--- config.mk ---
export PLATFORM = asap7
export DESIGN_NAME = fp_add_result_buffer
export DESIGN_NICKNAME = d
export VERILOG_FILES = /design/src/rtl/fp_add_result_buffer.sv
export SDC_FILE = /design/constraint.sdc
export NUM_CORES = 1
export LEC_CHECK = 0
export BUFFER_PORTS_ARGS = -buffer_cell BUFx2_ASAP7_75t_R
export CAP_MARGIN = 20
export CORE_ASPECT_RATIO = 0.6
export CORE_MARGIN = 1.5
export CORE_UTILIZATION = 59
export CORNER = TC
export DETAILED_ROUTE_END_ITERATION = 12
export PLACE_DENSITY = 0.88
export SETUP_SLACK_MARGIN = 10.0
export SYNTH_ARGS = -nofsm -noshare
export SYNTH_HDL_FRONTEND = slang
export SYNTH_SLANG_ARGS = --single-unit
--- constraint.sdc ---
# times in ps, capacitances in fF
create_clock -name clk -period 410 [get_ports clk]
set_clock_uncertainty 20 [all_clocks]
set_input_delay 82 -clock clk [delete_from_list [all_inputs] [get_ports clk]]
set_output_delay 82 -clock clk [all_outputs]
set_load 1 [all_outputs]
--- src/rtl/fp_add_result_buffer.sv ---
// Result FIFO behind the floating-point adder: buffers {result, exception, tag},
// optionally canonicalises NaNs on the way out and accumulates sticky flags.
module fp_add_result_buffer #(
    parameter int exp_width  = 8,
    parameter int frac_width = 23,
    parameter int depth      = 4,
    parameter int tag_width  = 4,
    parameter bit canon_nan  = 1'b1
) (
    input  logic                              clk,
    input  logic                              rst_n,
    input  logic                              in_valid,
    output logic                              in_ready,
    input  logic [exp_width+frac_width:0]     in_result,
    input  logic [4:0]                        in_exception,
    input  logic [tag_width-1:0]              in_tag,
    output logic                              out_valid,
    input  logic                              out_ready,
    output logic [exp_width+frac_width:0]     out_result,
    output logic [4:0]                        out_exception,
    output logic [tag_width-1:0]              out_tag,
    input  logic                              flags_clear,
    output logic [4:0]                        flags,
    output logic [$clog2(depth+1)-1:0]        count
);

    localparam int w  = exp_width + frac_width + 1;
    localparam int pw = $clog2(depth);
    localparam int cw = $clog2(depth + 1);
    localparam logic [cw-1:0] depth_c = cw'(depth);
    localparam logic [w-1:0] canon_value =
        {1'b0, {exp_width{1'b1}}, 1'b1, {(frac_width-1){1'b0}}};

    logic [w-1:0]         mem_result    [depth];
    logic [4:0]           mem_exception [depth];
    logic [tag_width-1:0] mem_tag       [depth];

    logic [pw-1:0] wr_ptr, rd_ptr;
    logic [cw-1:0] count_q;
    logic [4:0]    flags_q;
    logic          push, pop;
    logic [w-1:0]  head_result;
    logic          head_is_nan;

    // Handshakes: a transfer happens on a rising edge where valid and ready are both
    // high. Both ready and valid depend only on the registered count, never on the
    // opposite side's handshake, so there is no combinational in_* -> out_* path.
    assign in_ready  = (count_q != depth_c);
    assign out_valid = (count_q != '0);
    assign push      = in_valid && in_ready;
    assign pop       = out_valid && out_ready;
    assign count     = count_q;
    assign flags     = flags_q;

    always_ff @(posedge clk) begin
        if (push) begin
            mem_result[wr_ptr]    <= in_result;
            mem_exception[wr_ptr] <= in_exception;
            mem_tag[wr_ptr]       <= in_tag;
        end
    end

    always_ff @(posedge clk or negedge rst_n) begin
        if (!rst_n) begin
            wr_ptr  <= '0;
            rd_ptr  <= '0;
            count_q <= '0;
            flags_q <= '0;
        end else begin
            if (push) wr_ptr <= wr_ptr + pw'(1);
            if (pop)  rd_ptr <= rd_ptr + pw'(1);
            case ({push, pop})
                2'b10:   count_q <= count_q + cw'(1);
                2'b01:   count_q <= count_q - cw'(1);
                default: count_q <= count_q;
            endcase
            // A clear wipes old history but the entry retiring this cycle still counts.
            if (pop)
                flags_q <= (flags_clear ? 5'b0 : flags_q) | out_exception;
            else if (flags_clear)
                flags_q <= '0;
        end
    end

    assign head_result = mem_result[rd_ptr];
    assign head_is_nan = (&head_result[w-2:frac_width]) && (|head_result[frac_width-1:0]);

    always_comb begin
        out_result    = '0;
        out_exception = '0;
        out_tag       = '0;
        if (out_valid) begin
            out_result    = (canon_nan && head_is_nan) ? canon_value : head_result;
            out_exception = mem_exception[rd_ptr];
            out_tag       = mem_tag[rd_ptr];
        end
    end

endmodule
==> results of run 1 <==
where the power goes:
| group | switching (uW) | internal, uW | total (uW) |
|---|---|---|---|
| sequential | 187 | 981 | 1170 |
| combinational | 825 | 1010 | 1840 |
| clock | 190 | 258 | 448 |
cell usage after synthesis (9+ instances only):
| cell | count |
|---|---|
| AND2x2 | 56 |
| OR4x1 | 12 |
| BUFx3 | 24 |
| BUFx2 | 41 |
| AO211x2 | 16 |
| DFFHQNx1 | 164 |
| AO21x1 | 171 |
| INVx1 | 80 |
| OA21x2 | 21 |
| AND3x1 | 9 |
| NOR2x1 | 136 |
| OA211x2 | 72 |
| DFFASRHQNx1 | 12 |
| NAND2x1 | 65 |
state kept, by name, summed over array words and instances, names as in the netlist:
register and flops:
mem_result 128, mem_exception 20, mem_tag 16, flags 5
count 3, rd_ptr 2, wr_ptr 2
area by class of cell:
class | instances | area share
Clock buffer | 26 | 0.03510
Clock inverter | 6 | 0.003469
Inverter | 82 | 0.02602
Multi-Input combinational cell | 603 | 0.4181
Sequential cell | 176 | 0.3665
Tap cell | 80 | 0.01633
Tie cell | 12 | 0.003673
Timing Repair Buffer | 205 | 0.1300
Timing Repair inverter | 1 | 0.0008163
worst max path at each step:
stage                          startpoint        endpoint  slack (ps)  cells after the start
detailed placement  rd_ptr[0]$_DFFE_PN0P_   out_result[3]         -32                      8
global route        rd_ptr[0]$_DFFE_PN0P_  out_result[22]        -130                     10
floorplan           rd_ptr[1]$_DFFE_PN0P_  out_result[10]          13                      7
CTS                 rd_ptr[0]$_DFFE_PN0P_  out_result[22]        -122                      9
finish              rd_ptr[0]$_DFFE_PN0P_  out_result[22]        -120                      9
global placement    rd_ptr[0]$_DFFE_PN0P_  out_result[22]         -27                      9
worst reg2reg max path, stage delays in order, from the launching register on:
cell,delay (ps)
DFFASRHQNx1,61
BUFx3,29
NAND2x1,15
OR2x2,23
AND2x4,27
AND3x1,36
BUFx6f,40
NOR2x1,58
AO21x1,26
repair_timing:
item                                    CTS  global route
resized for setup                        49             9
endpoints found under the setup margin   41            41
pin swaps                                12             9
hold endpoints to repair                 43            71
gates cloned                              7             2
hold buffers                             13            26
setup buffers                             4             1
per-layer routing:
layer | routed length, um | part of all wire | vias to the layer above | GRT usage
M7 | 0 | 0 | - | 0
M6 | 0 | 0 | 0 | 0
M5 | 79 | 0.029 | 0 | 0.02557
M4 | 399 | 0.15 | 86 | 0.04070
M3 | 1160 | 0.43 | 721 | 0.1865
M2 | 1043 | 0.39 | 4740 | 0.2638
M1 | - | - | 3430 | -
kinds of logic (layout without fill, tap and decap cells):
| logic type | after synthesis | count (layout) |
|---|---|---|
| buffers and inverters | 153 | 320 |
| AOI/OAI and AO/OA | 303 | 303 |
| xor gates and xnor gates | 7 | 7 |
| DFF | 176 | 176 |
| and+or+nand+nor | 291 | 293 |
| other | 1 | 12 |
metrics by stage:
stage / worst slack [ps] / area, um^2 / instances / hold WS [ps]
after floorplan: 13.18 / 121.8 / 942 / 34.08
after detailed placement: -32.19 / 131.0 / 1106 / 36.79
after global routing: -129.9 / 142.9 / 1191 / -0.02098
after CTS: -121.7 / 140.3 / 1162 / 0.0005829
final: -120.2 / 142.9 / 1191 / 3.960
after global placement: -27.44 / 131.0 / 1106 / 35.99
==> reports/metrics.yaml, run 1 <==
min_from: "in_result[5]"
grt_overflow: 0
syn_to_final_growth_pct: 17.77
synth-simple-area-share: 0.2132
post_drt_wl_per_cell_um: 2.253
setup_violations: 35
p_leak_uw: 0.1200
status: "complete, but fails checks"
fp.dieArea_um2: 303.5
power_density_mw_per_mm2: 24160
fp-row-count: 40
cts_root_buf: "BUFx4"
synth_cell_types: 33
fin_ws_ps: -120.2
worstPathCellList: "BUFx6f, BUFx12f, BUFx4, OA211x2, OR4x1, OR5x1, OA31x2, OA21x2, BUFx2"
ys.flop_type: "DFFHQNx1"
critPathTopFamily: "buffers and inverters"
finalNetCount: 1144
relSlewSlack: 0.5835
drc: 0
multi_input_area_um2: 59.73
core_area_um2: 199.5
yosysWarnings: 1
slew_violations: 0
dpl.hpwl_um: 1788
yosys.area_share.adder: 0
initial_core_util: 0.6083
yosys.area.top_type: "DFFHQNx1"
regArea_um2: 52.37
seq_area_frac_synth: 0.4317
hold-path-cell-count: 2
clk_pin_slew_worst_paths_ps: 16
viasPerCell: 7.537
cts_max_path_buffers: 2
worst-path-max-fanout: 8
final_util: 0.7164
crit_buf_inv: 4
synth_compound_area_frac: 0.2666
synthXorXnorAreaFrac: 0.009254
clock_sinks: 176
end_kind: "output pin"
port_buffers: 96
wirelength_um: 2683
layout_common_cells: "171 x AO21x1, 164 x DFFHQNx1, 136 x NOR2x1, 125 x BUFx2, 79 x INVx1"
cap_violations: 0
track_usage: 0.1051
numCtsBuffers: 17
dieHeight_um: 14.11
grt_pass1_wl_um: 4058
worst_pin_slew_ps: 133.3
detailedRoute.firstPassIterationCount: 4
final_hold_viol_count: 0
fillers: 911
finalCriticalPeriod_ps: 530.2
max_stage_delay_ps: 60
rrSetupSlack_ps: 67
hp-class: "input pin to flop"
fmax_mhz: 1886
io_pins: 97
cts_max_level: 4
syn_avg_cell_area_um2: 0.1303
violations: "negative setup slack"
cp.arrival_ps: 428
antenna_left: 0
tns_ps: -2793
rsz0062_at_grt: "true"
clk_latency_ps: 87
diodes: 0
die_x_um: 21.51
r2r_cells: 8
synth-seq-cells: 176
ir_worst_vdd_mv: 9.023
synthArstFlopShare: 0.06818
grt_pass1_vias: 7805
syn-cell-area_um2: 121.3
synth_comb_area_leader: "compound AO/OA/AOI/OAI gates"
grt_start_max_net_pins: 53
slowest_stage: "DFFASRHQNx1"
drive_above_1_share: 0.3798
startpoint_type: "flop"
final_common_cell: "AO21x1"
fin_crit_sh: 1.293
dr.first_iter.drc_count: 232
synth_area_leaders: "DFFHQNx1 39%, AO21x1 12%, NOR2x1 9.8%"
r2r_start: "count[0]$_DFFE_PN0P_"
yosys.area.top_type_share: 0.3942
netlist_instances: 931
critPathKind: "flop to output pin"
vias: 8977
cts_tree: "built"
place.gp.congestion: 0.6142
power.total_uw: 3452
r2r_end: "mem_result[2][10]$_DFFE_PP_"
hold_end: "mem_result[3][5]$_DFFE_PP_"
required_ps: 308
Note: power is estimated with default switching activity, not from simulation.
==> inputs of run 2 (changes only) <==
Settings changed: CORE_UTILIZATION 59 to 40, CTS_BUF_LIST set to BUFx2_ASAP7_75t_R, PLACE_DENSITY 0.88 to 0.67.
==> reports/metrics.yaml, run 2 (synthesis results as in run 1) <==
ir_worst_vdd_mv: 5.446  # -40%
fin_crit_sh: 1.334  # +0.04102
clockPowerShare: 0.070  # -0.060
cts_max_path_buffers: 2  # unchanged
combPwrFrac: 0.589  # +0.057
worst_pin_slew_ps: 126.5  # -6.818 ps
grt_overflow: 0  # unchanged
violations: "negative setup slack"
final_common_cell: "AO21x1"
sw_frac_of_total: 0.3618  # +0.01344
drive_above_1_share: 0.4216  # +0.04175
slowest_stage: "DFFASRHQNx1"
p_leak_uw: 0.1240  # +3.4%
cp.arrival_ps: 445  # +17 ps
final_hold_viol_count: 0  # unchanged
die_x_um: 25.48  # +18%
dr.first_iter.drc_count: 203  # -13%
grt_start_max_net_pins: 66  # +25%
initial_core_util: 0.4082  # -0.2000
slew_violations: 0  # unchanged
internal_power_uw: 2156  # -4.2%
dpl.hpwl_um: 1926  # +7.7%
critPathKind: "flop to output pin"
post_drt_wl_per_cell_um: 2.224  # -1.3%
largest_register_ffs: 128  # unchanged
top_register: "mem_result"
numCtsBuffers: 17  # unchanged
reg.largest.list: "mem_result: 128 flops, mem_exception: 20 flops, mem_tag: 16 flops"
clk_pin_slew_worst_paths_ps: 46  # +29 ps
place.gp.congestion: 0.5848  # -4.8%
io_pins: 97  # unchanged
fin_ws_ps: -137.0  # -16.82 ps
dieHeight_um: 16.49  # +17%
end_kind: "output pin"
finalCriticalPeriod_ps: 547.0  # +16.82 ps
tns_ps: -4058  # -1265 ps
pre_cts_slack_ps: -34.59  # -2.404 ps
relSlewSlack: 0.6048  # +0.02131
syn_to_final_growth_pct: 21.78
detailedRoute.firstPassIterationCount: 4  # unchanged
track_usage: 0.08202  # -0.02305
core_area_um2: 297.2  # +49%
clock_sinks: 176  # unchanged
required_ps: 308  # about the same
status: "complete, but fails checks"
layout_common_cells: "171 x AO21x1, 166 x BUFx2, 164 x DFFHQNx1, 136 x NOR2x1, 96 x BUFx3"
grt_pass1_wl_um: 4296  # +5.9%
antenna_left: 0  # unchanged
cap_violations: 0  # unchanged
worstPathCellList: "BUFx6f, BUFx12f, BUFx12f, OA211x2, OR4x1, OR5x1, OA31x2, OA21x2, BUFx3"
diodes: 0  # unchanged
cts_tree: "built"
switchingPower_uw: 1222  # +1.6%
wl_m3_um: 1163  # +0.26%
wirelength_um: 2856  # +6.4%
startpoint_type: "flop"
fmax_mhz: 1828  # -3.1%
max_stage_delay_ps: 78  # +17 ps
drc: 0  # unchanged
clk_latency_ps: 90  # +4 ps
wl_m2_um: 1342  # +29%
fillers: 1543  # +69%
holdWs_ps: 12.98  # +9.024 ps
final_area_um2: 147.7  # +3.4%
fp-row-count: 49  # +23%
finalNetCount: 1221  # +6.7%
hp-class: "input pin to flop"
grt_pass1_vias: 7947  # +1.8%
power_density_mw_per_mm2: 22870  # -5.4%
cts_max_level: 4  # unchanged
fp.dieArea_um2: 420.2  # +38%
final_util: 0.4971  # -0.2193
viasPerCell: 7.038  # -6.6%
place_area_um2: 133.0  # +1.6%
port_buffers: 96  # unchanged
cp_common_cell: "BUFx12f"
vias: 9037  # +0.67%
setup_violations: 41  # +17%
worst-path-max-fanout: 6  # -2
seqPwrFrac: 0.341  # +0.003
rsz0062_at_grt: "true"
cts_root_buf: "BUFx2"
route.m4.wl_um: 273  # -32%
-- run 2: cell count changes in the layout (fill, tap and decap cells not counted), moves of 3 or more --
| cell | change |
|---|---|
| INVx4 | +4 |
| BUFx3 | +38 |
| BUFx4 | -3 |
| BUFx2 | +41 |
| BUFx6f | +10 |
| BUFx12f | +3 |
| INVx2 | +6 |
| BUFx10 | -18 |
| AO22x1 | -3 |
| AO22x2 | +3 |
| INVx3 | -4 |
-- run 2: metal layers --
| metal | vias to the layer above | share of wire | GRT usage |
|---|---|---|---|
| M1 | 3582 | - | - |
| M2 | 4875 | 0.47 | 0.2177 |
| M3 | 500 | 0.41 | 0.1374 |
| M4 | 80 | 0.096 | 0.02976 |
| M5 | 0 | 0.027 | 0.01762 |
| M6 | 0 | 0 | 0 |
| M7 | - | 0 | 0 |
-- run 2: through the flow --
stage / cells / power [uW]
after floorplan: 942 / 2481
after global placement: 1138 / 2908
after detailed placement: 1138 / 2918
after CTS: 1237 / 3357
after global routing: 1284 / 3503
final: 1284 / 3379
-- run 2: worst max-delay path, delay by kind of cell, from the launching register on --
family,cells,cell delay [ps]
buffers and inverters,4,92
flip-flops,1,78
AND/OR/NAND/NOR,2,91
AO/OA/AOI/OAI,3,88
-- run 2: power by group through the flow --
stage	clock network, uW	logic [uW]	registers, uW
final	235	1990	1150
after global routing	254	2080	1170
after CTS	239	1960	1150
after detailed placement	0	1740	1180
after global placement	0	1720	1180
after floorplan	0	1330	1160
-- run 2: path summary, 6_finish.rpt --
| check | from | end | slack, ps | cells after the start |
|---|---|---|---|---|
| max | rd_ptr[0]$_DFFE_PN0P_ | out_result[22] | -137 | 9 |
| min in group asynchronous | rst_n | flags[0]$_DFF_PN0_ | 29 | 5 |
| max reg2reg | count[0]$_DFFE_PN0P_ | mem_result[1][16]$_DFFE_PP_ | 54 | 8 |
| min | in_result[5] | mem_result[0][5]$_DFFE_PP_ | 13 | 3 |
| max in group asynchronous | rst_n | count[1]$_DFFE_PN0P_ | 311 | 5 |
| min reg2reg | flags[4]$_DFF_PN0_ | flags[4]$_DFF_PN0_ | 36 | 1 |
-- run 2: timing repair --
item                                   in CTS  in global routing
pin swaps                                  29                 11
endpoints found under the hold margin     151                110
cloned                                      6                  2
hold buffers                               49                 40
resized for setup                         104                  6
setup buffers                              14                  7
setup endpoints to repair                  42                 42
-- run 2: final cells by class --
| cell class | instances | area [um^2] | area share |
|---|---|---|---|
| inverter | 82 | 3.762 | 0.02546 |
| timing repair inverter | 2 | 0.2333 | 0.001579 |
| tap | 98 | 2.858 | 0.01934 |
| timing repair buffer | 281 | 25.86 | 0.1751 |
| clock buffer | 18 | 1.312 | 0.008882 |
| clock inverter | 12 | 0.9185 | 0.006217 |
| sequential | 176 | 52.37 | 0.3545 |
| multi-input combinational | 603 | 59.89 | 0.4054 |
| tie | 12 | 0.5249 | 0.003553 |
==> inputs of run 3 (changes only) <==
Settings changed: CORE_UTILIZATION 40 to 45, PLACE_DENSITY 0.67 to 0.72.
==> reports/metrics.yaml, run 3 (synthesis results as in run 1) <==
port_buffers: 96  # unchanged
grt_start_max_net_pins: 61  # -7.6%
reg.largest.list: "mem_result: 128 flops, mem_exception: 20 flops, mem_tag: 16 flops"
power.total_uw: 3128  # -7.4%
initial_core_util: 0.4615  # +0.05324
place_area_um2: 131.4  # -1.3%
cts_max_level: 4  # unchanged
final_common_cell: "BUFx2"
die_x_um: 24.20  # -5.0%
critPathKind: "flop to output pin"
clk_latency_ps: 91  # about the same
end_kind: "output pin"
core_area_um2: 262.9  # -12%
place.gp.congestion: 0.5693  # -2.7%
power_density_mw_per_mm2: 22290  # -2.5%
startpoint_type: "flop"
status: "complete, but fails checks"
antenna_left: 0  # unchanged
grt_pass1_wl_um: 4038  # -6.0%
dr.first_iter.drc_count: 199  # -2.0%
final_hold_viol_count: 0  # unchanged
worst_pin_slew_ps: 112.9  # -13.61 ps
violations: "negative setup slack"
wirelength_um: 2654  # -7.1%
relSlewSlack: 0.6473  # +0.04253
fin_ws_ps: -134.4  # +2.609 ps
detailedRoute.firstPassIterationCount: 4  # unchanged
vias: 8803  # -2.6%
finalCriticalPeriod_ps: 544.4  # -2.609 ps
fin_crit_sh: 1.328  # -0.006363
fmax_mhz: 1837  # +0.48%
clock_sinks: 176  # unchanged
worst-path-max-fanout: 34  # +28
grt_pass1_vias: 7737  # -2.6%
fp.dieArea_um2: 380.3  # -9.5%
hp-class: "input pin to flop"
final_area_um2: 140.3  # -5.0%
ir_worst_vdd_mv: 7.579  # +39%
io_pins: 97  # unchanged
largest_register_ffs: 128  # unchanged
cap_violations: 0  # unchanged
cts_max_path_buffers: 2  # unchanged
layout_common_cells: "199 x BUFx2, 171 x AO21x1, 164 x DFFHQNx1, 136 x NOR2x1, 80 x INVx1"
dpl.hpwl_um: 1797  # -6.7%
drc: 0  # unchanged
track_usage: 0.08381  # +0.001793
top_register: "mem_result"
viasPerCell: 7.145  # +1.5%
numCtsBuffers: 17  # unchanged
slew_violations: 0  # unchanged
setup_violations: 41  # unchanged
p_leak_uw: 0.1125  # -9.3%
required_ps: 308  # about the same
syn_to_final_growth_pct: 15.64
cts_tree: "built"
diodes: 0  # unchanged
rsz0062_at_grt: "true"
dieHeight_um: 15.72  # -4.7%
grt_overflow: 0  # unchanged
post_drt_wl_per_cell_um: 2.154  # -3.2%
cts_root_buf: "BUFx2"
clk_pin_slew_worst_paths_ps: 46  # about the same
finalNetCount: 1173  # -3.9%
drive_above_1_share: 0.3939  # -0.02773
fp-row-count: 46  # -6.1%
cp.arrival_ps: 442  # -3 ps
## run 3: worst max-delay path: stages (launching register included)
cell         delay, ps
DFFASRHQNx1         66
BUFx10              36
BUFx6f              30
NAND2x1             10
OA211x2             38
OR4x1               39
OR5x1               52
OA31x2              29
OA21x2              26
BUFx2               20
## run 3: final timing paths
check,start,end,slack [ps],cells after the start
max reg2reg,count[1]$_DFFE_PN0P_,mem_result[0][21]$_DFFE_PP_,71,8
max,rd_ptr[0]$_DFFE_PN0P_,out_result[22],-134,9
min,in_exception[3],mem_exception[2][3]$_DFFE_PP_,10,3
max in group asynchronous,rst_n,rd_ptr[1]$_DFFE_PN0P_,329,4
min in group asynchronous,rst_n,flags[4]$_DFF_PN0_,14,4
min reg2reg,flags[1]$_DFF_PN0_,flags[1]$_DFF_PN0_,35,1
## run 3: area by class of cell
class | instances | area (um^2)
clock buffers | 24 | 1.750
multi-input cells | 603 | 59.54
well taps | 92 | 2.683
inverters | 82 | 3.660
tie cells | 12 | 0.5249
repair buffers | 235 | 19.20
flip-flops and latches | 176 | 52.37
clock inverters | 8 | 0.5540
fillers | 1356 | 122.6
## run 3: metal layers
layer,part of all wire,global-route usage,routed length (um),vias to the layer above
M3,0.40,0.1380,1069,533
M6,0,0,0,0
M5,0.030,0.02103,79,0
M2,0.44,0.2203,1173,4695
M7,0,0,0,-
M4,0.13,0.03294,332,87
M1,-,-,-,3488
## run 3: through the flow
step             util  setup TNS [ps]  cells  setup WS (ps)  hold slack, ps
2_1_floorplan       -               0    942          13.18           34.08
3_3_place_gp   0.4996          -569.5   1114         -31.03           35.54
3_5_place_dp   0.4996          -584.7   1114         -30.89           36.40
4_1_cts        0.5226           -3847   1194         -139.7           1.553
5_1_grt        0.5336           -4437   1232         -153.8          0.2201
6_report       0.5336           -3631   1232         -134.4           9.947
## run 3: repair_timing
action	in CTS	in global routing
pin swaps	0	1
resized for setup	4	2
gates cloned	1	1
hold buffers	46	33
setup buffers	1	4
endpoints found under the setup margin	42	42
hold endpoints to repair	149	84
## run 3: report_power, final
group          leakage (uW)  switching, uW  total (uW)  internal (uW)
registers            0.0397            178        1150            972
clock network       0.00220            171         236           64.9
logic                0.0706            799        1740            942
total                 0.112           1150        3130           1980
